[src/rtl/seg7_scan_driver.sv]
// Time-multiplexed N-digit 7-segment driver with frame-synchronous updates,
// leading-zero blanking, optional hex glyphs and selectable pin polarity.
module seg7_scan_driver #(
   parameter int NUM_DIGITS     = 4,
   parameter int CLK_DIV        = 50000,
   parameter int HEX_MODE       = 0,
   parameter int SEG_ACTIVE_LOW = 0,
   parameter int AN_ACTIVE_LOW  = 0
) (
   input  logic                    clk,
   input  logic                    rst_n,
   input  logic                    load,
   input  logic [4*NUM_DIGITS-1:0] digits_in,
   input  logic [NUM_DIGITS-1:0]   dp_in,
   input  logic                    blank_lz,
   output logic [6:0]              seg,
   output logic                    dp,
   output logic [NUM_DIGITS-1:0]   an,
   output logic                    pending,
   output logic                    frame_done
);

   localparam int PW = (CLK_DIV > 1) ? $clog2(CLK_DIV) : 1;
   localparam int IW = (NUM_DIGITS > 1) ? $clog2(NUM_DIGITS) : 1;
   localparam logic [PW-1:0] PRE_LAST = PW'(CLK_DIV - 1);
   localparam logic [IW-1:0] IDX_LAST = IW'(NUM_DIGITS - 1);
   localparam logic [6:0] SEG_OFF = (SEG_ACTIVE_LOW != 0) ? 7'h7f : 7'h00;
   localparam logic DP_OFF = (SEG_ACTIVE_LOW != 0);
   localparam logic [NUM_DIGITS-1:0] AN_OFF = (AN_ACTIVE_LOW != 0) ? '1 : '0;

   logic [PW-1:0]             prescaler;
   logic [IW-1:0]             index;
   logic                      tick;
   logic                      wrap;
   logic [4*NUM_DIGITS-1:0]   shadow_digits;
   logic [4*NUM_DIGITS-1:0]   active_digits;
   logic [NUM_DIGITS-1:0]     shadow_dp;
   logic [NUM_DIGITS-1:0]     active_dp;
   logic                      shadow_blz;
   logic                      active_blz;
   logic [3:0]                cur_digit;
   logic                      cur_dp;
   logic                      cur_blank;
   logic [NUM_DIGITS-1:0]     an_raw;

   function automatic logic [6:0] decode(input logic [3:0] v);
      logic [6:0] s;
      case (v)
         4'h0:    s = 7'b1111110;
         4'h1:    s = 7'b0110000;
         4'h2:    s = 7'b1101101;
         4'h3:    s = 7'b1111001;
         4'h4:    s = 7'b0110011;
         4'h5:    s = 7'b1011011;
         4'h6:    s = 7'b1011111;
         4'h7:    s = 7'b1110000;
         4'h8:    s = 7'b1111111;
         4'h9:    s = 7'b1111011;
         4'hA:    s = 7'b1110111;
         4'hB:    s = 7'b0011111;
         4'hC:    s = 7'b1001110;
         4'hD:    s = 7'b0111101;
         4'hE:    s = 7'b1001111;
         default: s = 7'b1000111;
      endcase
      if (HEX_MODE == 0 && v > 4'd9) s = 7'b0000001;
      return s;
   endfunction

   assign tick = (prescaler == PRE_LAST);
   assign wrap = tick && (index == IDX_LAST);

   always_ff @(posedge clk or negedge rst_n) begin
      if (!rst_n) begin
         prescaler <= '0;
         index     <= '0;
      end else if (tick) begin
         prescaler <= '0;
         index     <= (index == IDX_LAST) ? '0 : index + 1'b1;
      end else begin
         prescaler <= prescaler + 1'b1;
      end
   end

   // Active set only changes at a frame wrap so a frame never mixes old and new data;
   // a load coinciding with the wrap stays in the shadow for the following frame.
   always_ff @(posedge clk or negedge rst_n) begin
      if (!rst_n) begin
         shadow_digits <= '0;
         shadow_dp     <= '0;
         shadow_blz    <= 1'b0;
         active_digits <= '0;
         active_dp     <= '0;
         active_blz    <= 1'b0;
         pending       <= 1'b0;
         frame_done    <= 1'b0;
      end else begin
         if (load) begin
            shadow_digits <= digits_in;
            shadow_dp     <= dp_in;
            shadow_blz    <= blank_lz;
         end
         if (wrap && pending) begin
            active_digits <= shadow_digits;
            active_dp     <= shadow_dp;
            active_blz    <= shadow_blz;
         end
         pending    <= load | (pending & ~wrap);
         frame_done <= wrap;
      end
   end

   always_comb begin
      logic zero_run;
      zero_run  = 1'b1;
      cur_digit = '0;
      cur_dp    = 1'b0;
      cur_blank = 1'b0;
      an_raw    = '0;
      for (int k = NUM_DIGITS - 1; k >= 0; k--) begin
         zero_run = zero_run & (active_digits[4*k +: 4] == 4'd0);
         if (index == IW'(k)) begin
            cur_digit = active_digits[4*k +: 4];
            cur_dp    = active_dp[k];
            cur_blank = active_blz && (k != 0) && zero_run;
            an_raw[k] = 1'b1;
         end
      end
   end

   // XOR with the "off" level applies the pin polarity inside the output registers.
   always_ff @(posedge clk or negedge rst_n) begin
      if (!rst_n) begin
         seg <= SEG_OFF;
         dp  <= DP_OFF;
         an  <= AN_OFF;
      end else begin
         seg <= (cur_blank ? 7'd0 : decode(cur_digit)) ^ SEG_OFF;
         dp  <= cur_dp ^ DP_OFF;
         an  <= an_raw ^ AN_OFF;
      end
   end

endmodule

[config.mk]
export PLATFORM = asap7
export DESIGN_NAME = seg7_scan_driver
export DESIGN_NICKNAME = d
export VERILOG_FILES = /design/src/rtl/seg7_scan_driver.sv
export SDC_FILE = /design/constraint.sdc
export NUM_CORES = 1
export LEC_CHECK = 0
export BUFFER_PORTS_ARGS = -buffer_cell BUFx4_ASAP7_75t_R
export CAP_MARGIN = 5
export CORE_MARGIN = 1
export CORE_UTILIZATION = 54
export CORNER = TC
export DETAILED_ROUTE_END_ITERATION = 10
export PLACE_DENSITY_LB_ADDON = 0.1
export SYNTH_ARGS = -nofsm -noshare
export SYNTH_HDL_FRONTEND = slang
export SYNTH_SLANG_ARGS = --single-unit
export TNS_END_PERCENT = 10
[constraint.sdc]
# times in ps, capacitances in fF
create_clock -name clk -period 480 [get_ports clk]
set_input_delay 96 -clock clk [delete_from_list [all_inputs] [get_ports clk]]
set_output_delay 96 -clock clk [all_outputs]
set_load 2 [all_outputs]
==> impl_metrics.json, run 1 <==
{
  "busiest_layer": "M2",
  "yosys.cell_types.count": 27,
  "swShare_pct": 31.3,
  "final_core_util_pct": 66.1,
  "clk_path_buf_depth": 2,
  "place_area_sq_um": 59.3,
  "drive_gt1_share_pct": 28.2,
  "hold_buffers": 0,
  "async_reset_ff_share_pct": 100,
  "cts_setup_buffers": 0,
  "crit_type": "reg -> reg",
  "switchingPower_w": 0.0000793,
  "numPortBuffers": 37,
  "skew_ps": 7.67,
  "cts_tree": "done",
  "synth_area_leaders": "DFFASRHQNx1 (55%), AND2x2 (6.0%), AOI21x1 (5.5%)",
  "finalCritPeriodShare_pct": 71.9,
  "dpl.hpwl_um": 560,
  "via_count": 2994,
  "cp-end-kind": "register",
  "crit_required_ps": 540,
  "coreArea_sq_um": 91.9,
  "yosys_warnings": 1,
  "maxCapViolations": 0,
  "ant_nets": 0,
  "synth_compound_area_share_pct": 19.9,
  "fp.dieW_um": 11.7,
  "die_area_sq_um": 138,
  "grt_use_m4_pct": 2.92,
  "reg2reg_from": "index[1]",
  "setup_viol": 0,
  "gp_congestion": 0.562,
  "cp_top_family": "compound AO/OA/AOI/OAI gates",
  "wl_m3_um": 380,
  "total_power_w": 0.000253,
  "synth_fa_ha_area_share_pct": 0,
  "rsz0062_at_grt": "no",
  "wl_m2_um": 294,
  "post_cts_resized": 0,
  "start_util_pct": 55.9,
  "hold_path_class": "in -> reg",
  "clkPwrFrac_pct": 41.0,
  "cp.depth": 5,
  "layout.nets": 445,
  "yosysMostFrequentCell": "DFFASRHQNx1",
  "path_cells": "INVx1, OA211x2, OR4x1, AO32x1, OA211x2",
  "grtUsagem2_pct": 16.6,
  "first_iter_violations": 60,
  "hold_violations": 0,
  "yosys.area_share.simple_pct": 18.1,
  "startpoint": "index[1]",
  "cts.sinks": 74,
  "ys_ff_latch": 74,
  "arrival_ps": 406,
  "wl_um": 762,
  "power_density_nw_per_um2": 4160,
  "avgSynthCellArea_sq_um": 0.163,
  "grt_max_degree": 75,
  "pwr-share-seq_pct": 50.7,
  "worstSetupStartpointType": "register",
  "synth_top_area_share_pct": 54.7,
  "synth_comb_area_leader": "compound AO/OA/AOI/OAI gates",
  "gr-usage-all-layers_pct": 7.34,
  "crit_buf_inv": 1,
  "grt_pass1_wl_um": 1330,
  "path_clk_slew_ps": 39,
  "crit_path_end": "seg[1]",
  "slew_headroom_pct": 45.8,
  "synth_area_sq_um": 51.3,
  "slew_violations": 0,
  "path_common_cell": "OA211x2",
  "post-place-ws_ps": 139,
  "reg2reg_to": "seg[1]",
  "grt_pass1_vias": 2913,
  "clk_latency_ps": 65,
  "fmax_mhz": 2900,
  "ff2ff_setup_slack_ps": 135,
  "fin_ws_ps": 135,
  "wl_m4_um": 65,
  "cts-buffers-inserted": 9,
  "cellLeakagePower_nw": 45.2,
  "worst_pin_slew_ps": 173,
  "drc": 0,
  "num_io_pins": 38,
  "diodes": 0,
  "first_pass_iters": 4,
  "globalRoutem3Util_pct": 14.5,
  "synth-xor-area-share_pct": 2.81,
  "status": "completed",
  "crit_slowest_cell": "DFFASRHQNx1",
  "critPathMaxStageDelay_ps": 114,
  "synth_flop_cell": "DFFASRHQNx1",
  "post_drt_wl_per_cell_um": 1.54,
  "comb_power_share_pct": 8.4,
  "vias_per_cell": 6.05,
  "fp.dieH_um": 11.7,
  "rr_worst_depth": 5,
  "synth_largest_area_cell": "DFFASRHQNx1",
  "clockRootBuffer": "BUFx2",
  "min_period_ps": 345,
  "crit_fanout": 15,
  "row_count": 35,
  "yosys-top-cells-count": "DFFASRHQNx1 (74), AND2x2 (35), AO21x1 (26)",
  "synthToLayoutAreaGrowth_pct": 18.3,
  "synthCells": 314,
  "htreeDepth": 3,
  "overflow": 0,
  "fin_area_sq_um": 60.7,
  "seq_area_frac_synth_pct": 54.7,
  "p_int_w": 0.000174,
  "ir_drop_mv": 1.35,
  "setup_tns_ps": 0
}
final cells by class:
cell class | count | area [sq um]
inverter | 25 | 1.09
tap | 70 | 2.04
timing repair buffer | 39 | 3.95
fill | 525 | 31.1
tie | 74 | 3.24
multi-input combinational | 198 | 21.0
clock buffer | 12 | 1.14
clock inverter | 3 | 0.262
sequential | 74 | 28.1
kinds of logic (layout without fill, tap and decap cells):
| logic type | after synthesis | in the layout |
|---|---|---|
| flip-flops | 74 | 74 |
| AND/OR/NAND/NOR | 103 | 103 |
| XOR/XNOR | 9 | 9 |
| AO/OA/AOI/OAI | 86 | 86 |
| buffers and inverters | 41 | 79 |
| other | 1 | 74 |
cell usage in the layout (no fill, tap or decap), drive strengths merged, types with 6 or more instances in the layout:
master	netlist	routed
AO21	26	26
OR4	6	6
OAI21	9	9
BUF	16	51
OA211	7	7
AND2	35	35
OR3	10	10
DFFASRHQN	74	74
INV	25	28
AO211	6	6
NOR2	25	25
TIEHI	1	74
AOI21	24	24
NAND2	11	11
how the worst min path moves through the flow:
stage | from | to | slack (ps) | cells past startpoint
global placement | shadow_digits[2] | active_digits[2] | 59 | 1
global route | digits_in[7] | shadow_digits[7] | 44 | 2
CTS | digits_in[12] | shadow_digits[12] | 49 | 2
finish | digits_in[12] | shadow_digits[12] | 50 | 2
floorplan | shadow_dp[0] | active_dp[0] | 58 | 1
detailed placement | shadow_digits[6] | active_digits[6] | 59 | 1
flip-flops by register name, summed over array words and instances, names as in the netlist:
name and flops:
seg 7, frame_done 1, active_blz 1, pending 1, shadow_blz 1, active_digits 16
dp 1, an 4, prescaler 16, shadow_digits 16, active_dp 4, shadow_dp 4
index 2
per-stage QoR:
stage,hold slack [ps],std cells
2_1_floorplan,58.2,387
3_3_place_gp,59.1,480
3_5_place_dp,59.4,480
4_1_cts,48.7,495
5_1_grt,44.3,495
6_report,49.7,495
routing by layer:
layer  share of wire [%]  vias to the layer above
M4                   8.5                       21
M3                    50                      121
M5                   2.9                        0
M2                    39                     1655
M7                     0                        -
M6                     0                        0
M1                     -                     1197
worst reg2reg max path, delay by kind of cell, from the launching register on:
kind / cells / stage delay [ps]
buffers and inverters: 1 / 63
AO/OA/AOI/OAI: 3 / 132
flip-flops: 1 / 114
AND/OR/NAND/NOR: 1 / 34
power groups by stage:
stage	sequential [W]	combinational, W	clock (W)
2_1_floorplan	0.000132	0.0000126	0
3_3_place_gp	0.000132	0.0000208	0
3_5_place_dp	0.000132	0.0000211	0
4_1_cts	0.000128	0.0000211	0.000105
5_1_grt	0.000128	0.0000227	0.000111
6_report	0.000128	0.0000211	0.000104
Note: power is estimated with default switching activity, not from simulation.
==> run 2, diff against run 1 <==
--- a/config.mk
+++ b/config.mk
@@ -8,7 +8,7 @@
 export BUFFER_PORTS_ARGS = -buffer_cell BUFx4_ASAP7_75t_R
 export CAP_MARGIN = 5
 export CORE_MARGIN = 1
-export CORE_UTILIZATION = 54
+export CORE_UTILIZATION = 53
 export CORNER = TC
 export DETAILED_ROUTE_END_ITERATION = 10
 export PLACE_DENSITY_LB_ADDON = 0.1
==> constraint.sdc (replaced) <==
# times in ps, capacitances in fF
create_clock -name clk -period 310 [get_ports clk]
set_input_delay 62 -clock clk [delete_from_list [all_inputs] [get_ports clk]]
set_output_delay 62 -clock clk [all_outputs]
set_load 2 [all_outputs]
==> run 2 against run 1 <==
First-iteration DRC count rose by 93%. Combinational power rose by 55%. Design area rose by 1.8%. Largest cell class unchanged. Final cell count rose by 2.6%. Worst setup slack got worse by 130 ps. Largest power group unchanged. Critical path type unchanged. Die area rose by 1.6%. Via count rose by 2.8%. Clock power rose by 56%. Flip-flop and latch count did not move. Sequential share of layout area fell by 0.82 points. Non-clock buffer count rose by 10.
==> impl_metrics.json, run 2 (same netlist as run 1, synthesis figures left out) <==
{
  "reg2reg_from": "prescaler[1]",
  "switchingPower_w": 0.000136,
  "ant_nets": 0,
  "register_area_sq_um": 28.1,
  "rsz0062_at_grt": "no",
  "post_drt_wl_per_cell_um": 1.51,
  "layout.nets": 455,
  "clk_path_buf_depth": 2,
  "fp.dieW_um": 11.8,
  "fin_ws_ps": 7.53,
  "cellLeakagePower_nw": 47.7,
  "clockRootBuffer": "BUFx2",
  "row_count": 36,
  "place_area_sq_um": 60.2,
  "drive_gt1_share_pct": 30.0,
  "swShare_pct": 34.7,
  "cp-end-kind": "register",
  "reg.largest.list": "active_digits: 16 flops, prescaler: 16 flops, shadow_digits: 16 flops",
  "grt_pass1_wl_um": 1340,
  "dpl.hpwl_um": 551,
  "rr_worst_depth": 5,
  "clk_latency_ps": 66,
  "worstSetupStartpointType": "register",
  "slew_headroom_pct": 40.3,
  "start_util_pct": 54.0,
  "grt_max_degree": 75,
  "globalRoutem3Util_pct": 14.6,
  "path_clk_slew_ps": 43,
  "startpoint": "prescaler[1]",
  "min_period_ps": 302,
  "drc": 0,
  "post_cts_resized": 0,
  "finalCritPeriodShare_pct": 97.6,
  "gp_congestion": 0.545,
  "nFillCells": 494,
  "critPathMaxStageDelay_ps": 81,
  "hold_violations": 0,
  "gr-usage-all-layers_pct": 7.34,
  "busiest_layer": "M2",
  "crit_fanout": 5,
  "cts.sinks": 74,
  "path_cells": "OR5x1, OR5x1, OR4x1, OAI21x1, OA211x2",
  "path_common_cell": "OR5x1",
  "die_area_sq_um": 140,
  "comb_power_share_pct": 8.3,
  "first_pass_iters": 3,
  "grt_pass1_vias": 2981,
  "coreArea_sq_um": 95.0,
  "pwr-share-seq_pct": 50.4,
  "fp.dieH_um": 11.8,
  "reg2reg_to": "prescaler[14]",
  "numPortBuffers": 37,
  "worst_pin_slew_ps": 191,
  "power_density_nw_per_um2": 6350,
  "p_int_w": 0.000257,
  "synthToLayoutAreaGrowth_pct": 20.5,
  "maxCapViolations": 0,
  "grtUsagem2_pct": 16.7,
  "post-place-ws_ps": 13.2,
  "htreeDepth": 3,
  "arrival_ps": 351,
  "diodes": 0,
  "clkPwrFrac_pct": 41.2,
  "slew_violations": 0,
  "fin_area_sq_um": 61.8,
  "crit_required_ps": 359,
  "status": "completed",
  "wl_um": 769,
  "setup_viol": 0,
  "cts_tree": "done",
  "grt_use_m4_pct": 2.36,
  "num_io_pins": 38,
  "ir_drop_mv": 2.19,
  "first_iter_violations": 116,
  "ff2ff_setup_slack_ps": 8,
  "vias_per_cell": 6.06,
  "via_count": 3079,
  "overflow": 0,
  "mostFrequentLayoutCells": "DFFASRHQNx1 (74), TIEHIx1 (74), BUFx4 (37)",
  "crit_type": "reg -> reg",
  "multi_input_area_sq_um": 21.0,
  "skew_ps": 7.67,
  "cts-buffers-inserted": 9,
  "crit_slowest_cell": "DFFASRHQNx1",
  "fmax_mhz": 3310,
  "hold_path_class": "in -> reg",
  "crit_path_end": "prescaler[14]"
}
[run 2: timing repair]
action	in CTS	in global routing
hold buffers	0	0
hold endpoints to repair	0	0
setup endpoints to repair	0	14
setup buffers	0	2
[run 2: layout make-up]
type | count | area share (%)
flip-flops and latches | 74 | 45.4
repair buffers | 49 | 8.00
well taps | 72 | 3.40
clock inverters | 6 | 0.991
multi-input cells | 198 | 33.9
clock buffers | 10 | 1.34
inverters | 25 | 1.77
tie cells | 74 | 5.24
[run 2: how the worst min path moves through the flow]
stage | startpoint | endpoint | slack [ps] | cells after the start
floorplan | rst_n | active_blz | 41 | 0
global placement | shadow_blz | active_blz | 59 | 1
detailed placement | shadow_dp[0] | active_dp[0] | 59 | 1
CTS | digits_in[14] | shadow_digits[14] | 12 | 2
global route | digits_in[11] | shadow_digits[11] | 8 | 2
finish | digits_in[14] | shadow_digits[14] | 13 | 2
[run 2: metal layers]
metal	vias up	wire length, um
M3	119	391
M1	1218	-
M5	0	21
M7	-	0
M4	25	57
M6	0	0
M2	1717	299
[run 2: critical path: cells and delay by family (launching register included)]
kind / cells / cell delay (ps)
DFF: 1 / 81
AOI/OAI and AO/OA: 2 / 43
and+or+nand+nor: 3 / 160
[run 2: power by group through the flow]
stage               clock (W)  combinational (W)  sequential [W]
floorplan                   0          0.0000196        0.000204
global placement            0          0.0000322        0.000205
detailed placement          0          0.0000325        0.000205
CTS                  0.000164          0.0000326        0.000198
global route         0.000173          0.0000352        0.000198
finish               0.000162          0.0000327        0.000198
[run 2: metrics by stage]
step / TNS [ps] / std cells / utilization (%) / hold slack [ps] / power, W
global route: 0 / 508 / 65.1 / 8.00 / 0.000407
CTS: 0 / 506 / 64.9 / 11.5 / 0.000395
finish: 0 / 508 / 65.1 / 13.2 / 0.000393
detailed placement: 0 / 490 / 63.4 / 59.4 / 0.000238
global placement: 0 / 490 / 63.4 / 59.4 / 0.000237
floorplan: -0.856 / 387 / - / 40.8 / 0.000224
==> run 3, diff against run 2 <==
--- a/config.mk
+++ b/config.mk
@@ -8,7 +8,7 @@
 export BUFFER_PORTS_ARGS = -buffer_cell BUFx4_ASAP7_75t_R
 export CAP_MARGIN = 5
 export CORE_MARGIN = 1
-export CORE_UTILIZATION = 53
+export CORE_UTILIZATION = 35
 export CORNER = TC
 export DETAILED_ROUTE_END_ITERATION = 10
 export PLACE_DENSITY_LB_ADDON = 0.1
==> run 3 against run 2 <==
Clock skew decreased by 3.0 ps. First-iteration DRC count fell by 28%. Power increased by 7.7%. Sequential share of layout area down 0.57 points. Maximum frequency grew 2.0%. Combinational power barely moved. Final cell count increased by 3.1%. Register-to-register slack better by 6 ps. Critical path type unchanged. Largest cell class unchanged.
==> impl_metrics.json, run 3 (same netlist as run 1, synthesis figures left out) <==
{
  "crit_fanout": 21,
  "cts-buffers-inserted": 9,
  "crit_type": "reg -> reg",
  "ant_nets": 0,
  "setup_viol": 0,
  "crit_slowest_cell": "DFFASRHQNx1",
  "register_area_sq_um": 28.1,
  "slew_headroom_pct": 40.3,
  "clk_path_buf_depth": 2,
  "clk_latency_ps": 63,
  "grt_max_degree": 75,
  "path_common_cell": "OR3x1",
  "gr-usage-all-layers_pct": 5.86,
  "drive_gt1_share_pct": 30.0,
  "dpl.hpwl_um": 584,
  "diodes": 0,
  "nFillCells": 769,
  "status": "completed",
  "multi_input_area_sq_um": 21.0,
  "cts_tree": "done",
  "cts_setup_buffers": 0,
  "finalCritPeriodShare_pct": 95.7,
  "layout.nets": 455,
  "worst_pin_slew_ps": 191,
  "worstSetupStartpointType": "register",
  "rsz0062_at_grt": "no",
  "hold_path_class": "in -> reg",
  "cellLeakagePower_nw": 48.2,
  "die_area_sq_um": 199,
  "ir_drop_mv": 1.95,
  "power_density_nw_per_um2": 6760,
  "first_iter_violations": 84,
  "num_io_pins": 38,
  "fp.dieW_um": 14.1,
  "overflow": 0,
  "post_drt_wl_per_cell_um": 1.62,
  "place_area_sq_um": 60.8,
  "via_count": 3102,
  "post_cts_resized": 0,
  "clockRootBuffer": "BUFx4",
  "critPathMaxStageDelay_ps": 75,
  "cp_top_family": "simple AND/OR/NAND/NOR gates",
  "crit_buf_inv": 1,
  "grt_pass1_wl_um": 1470,
  "path_cells": "OR4x1, OR3x1, OR3x1, NOR2x1, BUFx6f, AOI21x1",
  "cts.sinks": 74,
  "grt_pass1_vias": 2987,
  "fmax_mhz": 3370,
  "maxCapViolations": 0,
  "drc": 0,
  "path_clk_slew_ps": 23,
  "hold_violations": 0,
  "coreArea_sq_um": 143,
  "hold_buffers": 0,
  "cp-end-kind": "register",
  "whs_ps": 22.9,
  "fp.dieH_um": 14.1,
  "crit_required_ps": 367,
  "row_count": 44,
  "min_period_ps": 297,
  "start_util_pct": 35.9,
  "arrival_ps": 353,
  "reg.largest.list": "active_digits: 16 flops, prescaler: 16 flops, shadow_digits: 16 flops",
  "numPortBuffers": 37,
  "wl_um": 851,
  "gp_congestion": 0.518,
  "mostFrequentLayoutCells": "DFFASRHQNx1 (74), TIEHIx1 (74), BUFx4 (46)",
  "vias_per_cell": 5.92,
  "first_pass_iters": 2,
  "htreeDepth": 3,
  "slew_violations": 0,
  "synthToLayoutAreaGrowth_pct": 22.0,
  "fin_area_sq_um": 62.6,
  "skew_ps": 4.67
}
## run 3: layout make-up
class | instances | share of cell area [%]
tie cells | 74 | 5.17
flip-flops and latches | 74 | 44.8
repair buffers | 49 | 7.89
clock inverters | 1 | 0.116
inverters | 25 | 1.75
clock buffers | 15 | 2.70
well taps | 88 | 4.10
multi-input cells | 198 | 33.5
## run 3: metrics by stage
step	utilization [%]	power [W]	setup TNS, ps	cells	worst slack, ps
after floorplan	-	0.000224	-0.856	387	-0.856
after global placement	42.5	0.000238	0	508	21.1
after detailed placement	42.5	0.000238	0	508	17.9
after CTS	43.8	0.000429	0	524	15.4
after global routing	43.8	0.000442	0	524	5.94
final	43.8	0.000423	0	524	13.5
## run 3: layer usage
metal | global-route usage, % | wire (um) | vias to the layer above
M7 | 0 | 0 | -
M2 | 13.6 | 367 | 1762
M1 | - | - | 1218
M4 | 2.14 | 47 | 28
M3 | 10.8 | 409 | 94
M5 | 2.37 | 25 | 0
M6 | 0 | 0 | 0
## run 3: path summary, 6_finish.rpt
check | start | to | slack [ps] | depth (start not counted)
worst max register to register | prescaler[2] | active_digits[4] | 13 | 6
worst min-delay path | dp_in[0] | shadow_dp[0] | 23 | 2
worst max-delay path | prescaler[2] | active_digits[4] | 13 | 6
max in group asynchronous | rst_n | shadow_digits[4] | 233 | 1
worst min register to register | shadow_dp[1] | active_dp[1] | 57 | 1
min in group asynchronous | rst_n | prescaler[14] | 28 | 1
## run 3: where the power goes
part           switching (W)  internal [W]
logic              0.0000194     0.0000134
registers         0.00000707      0.000192
clock network      0.0000931     0.0000976
total               0.000120      0.000303
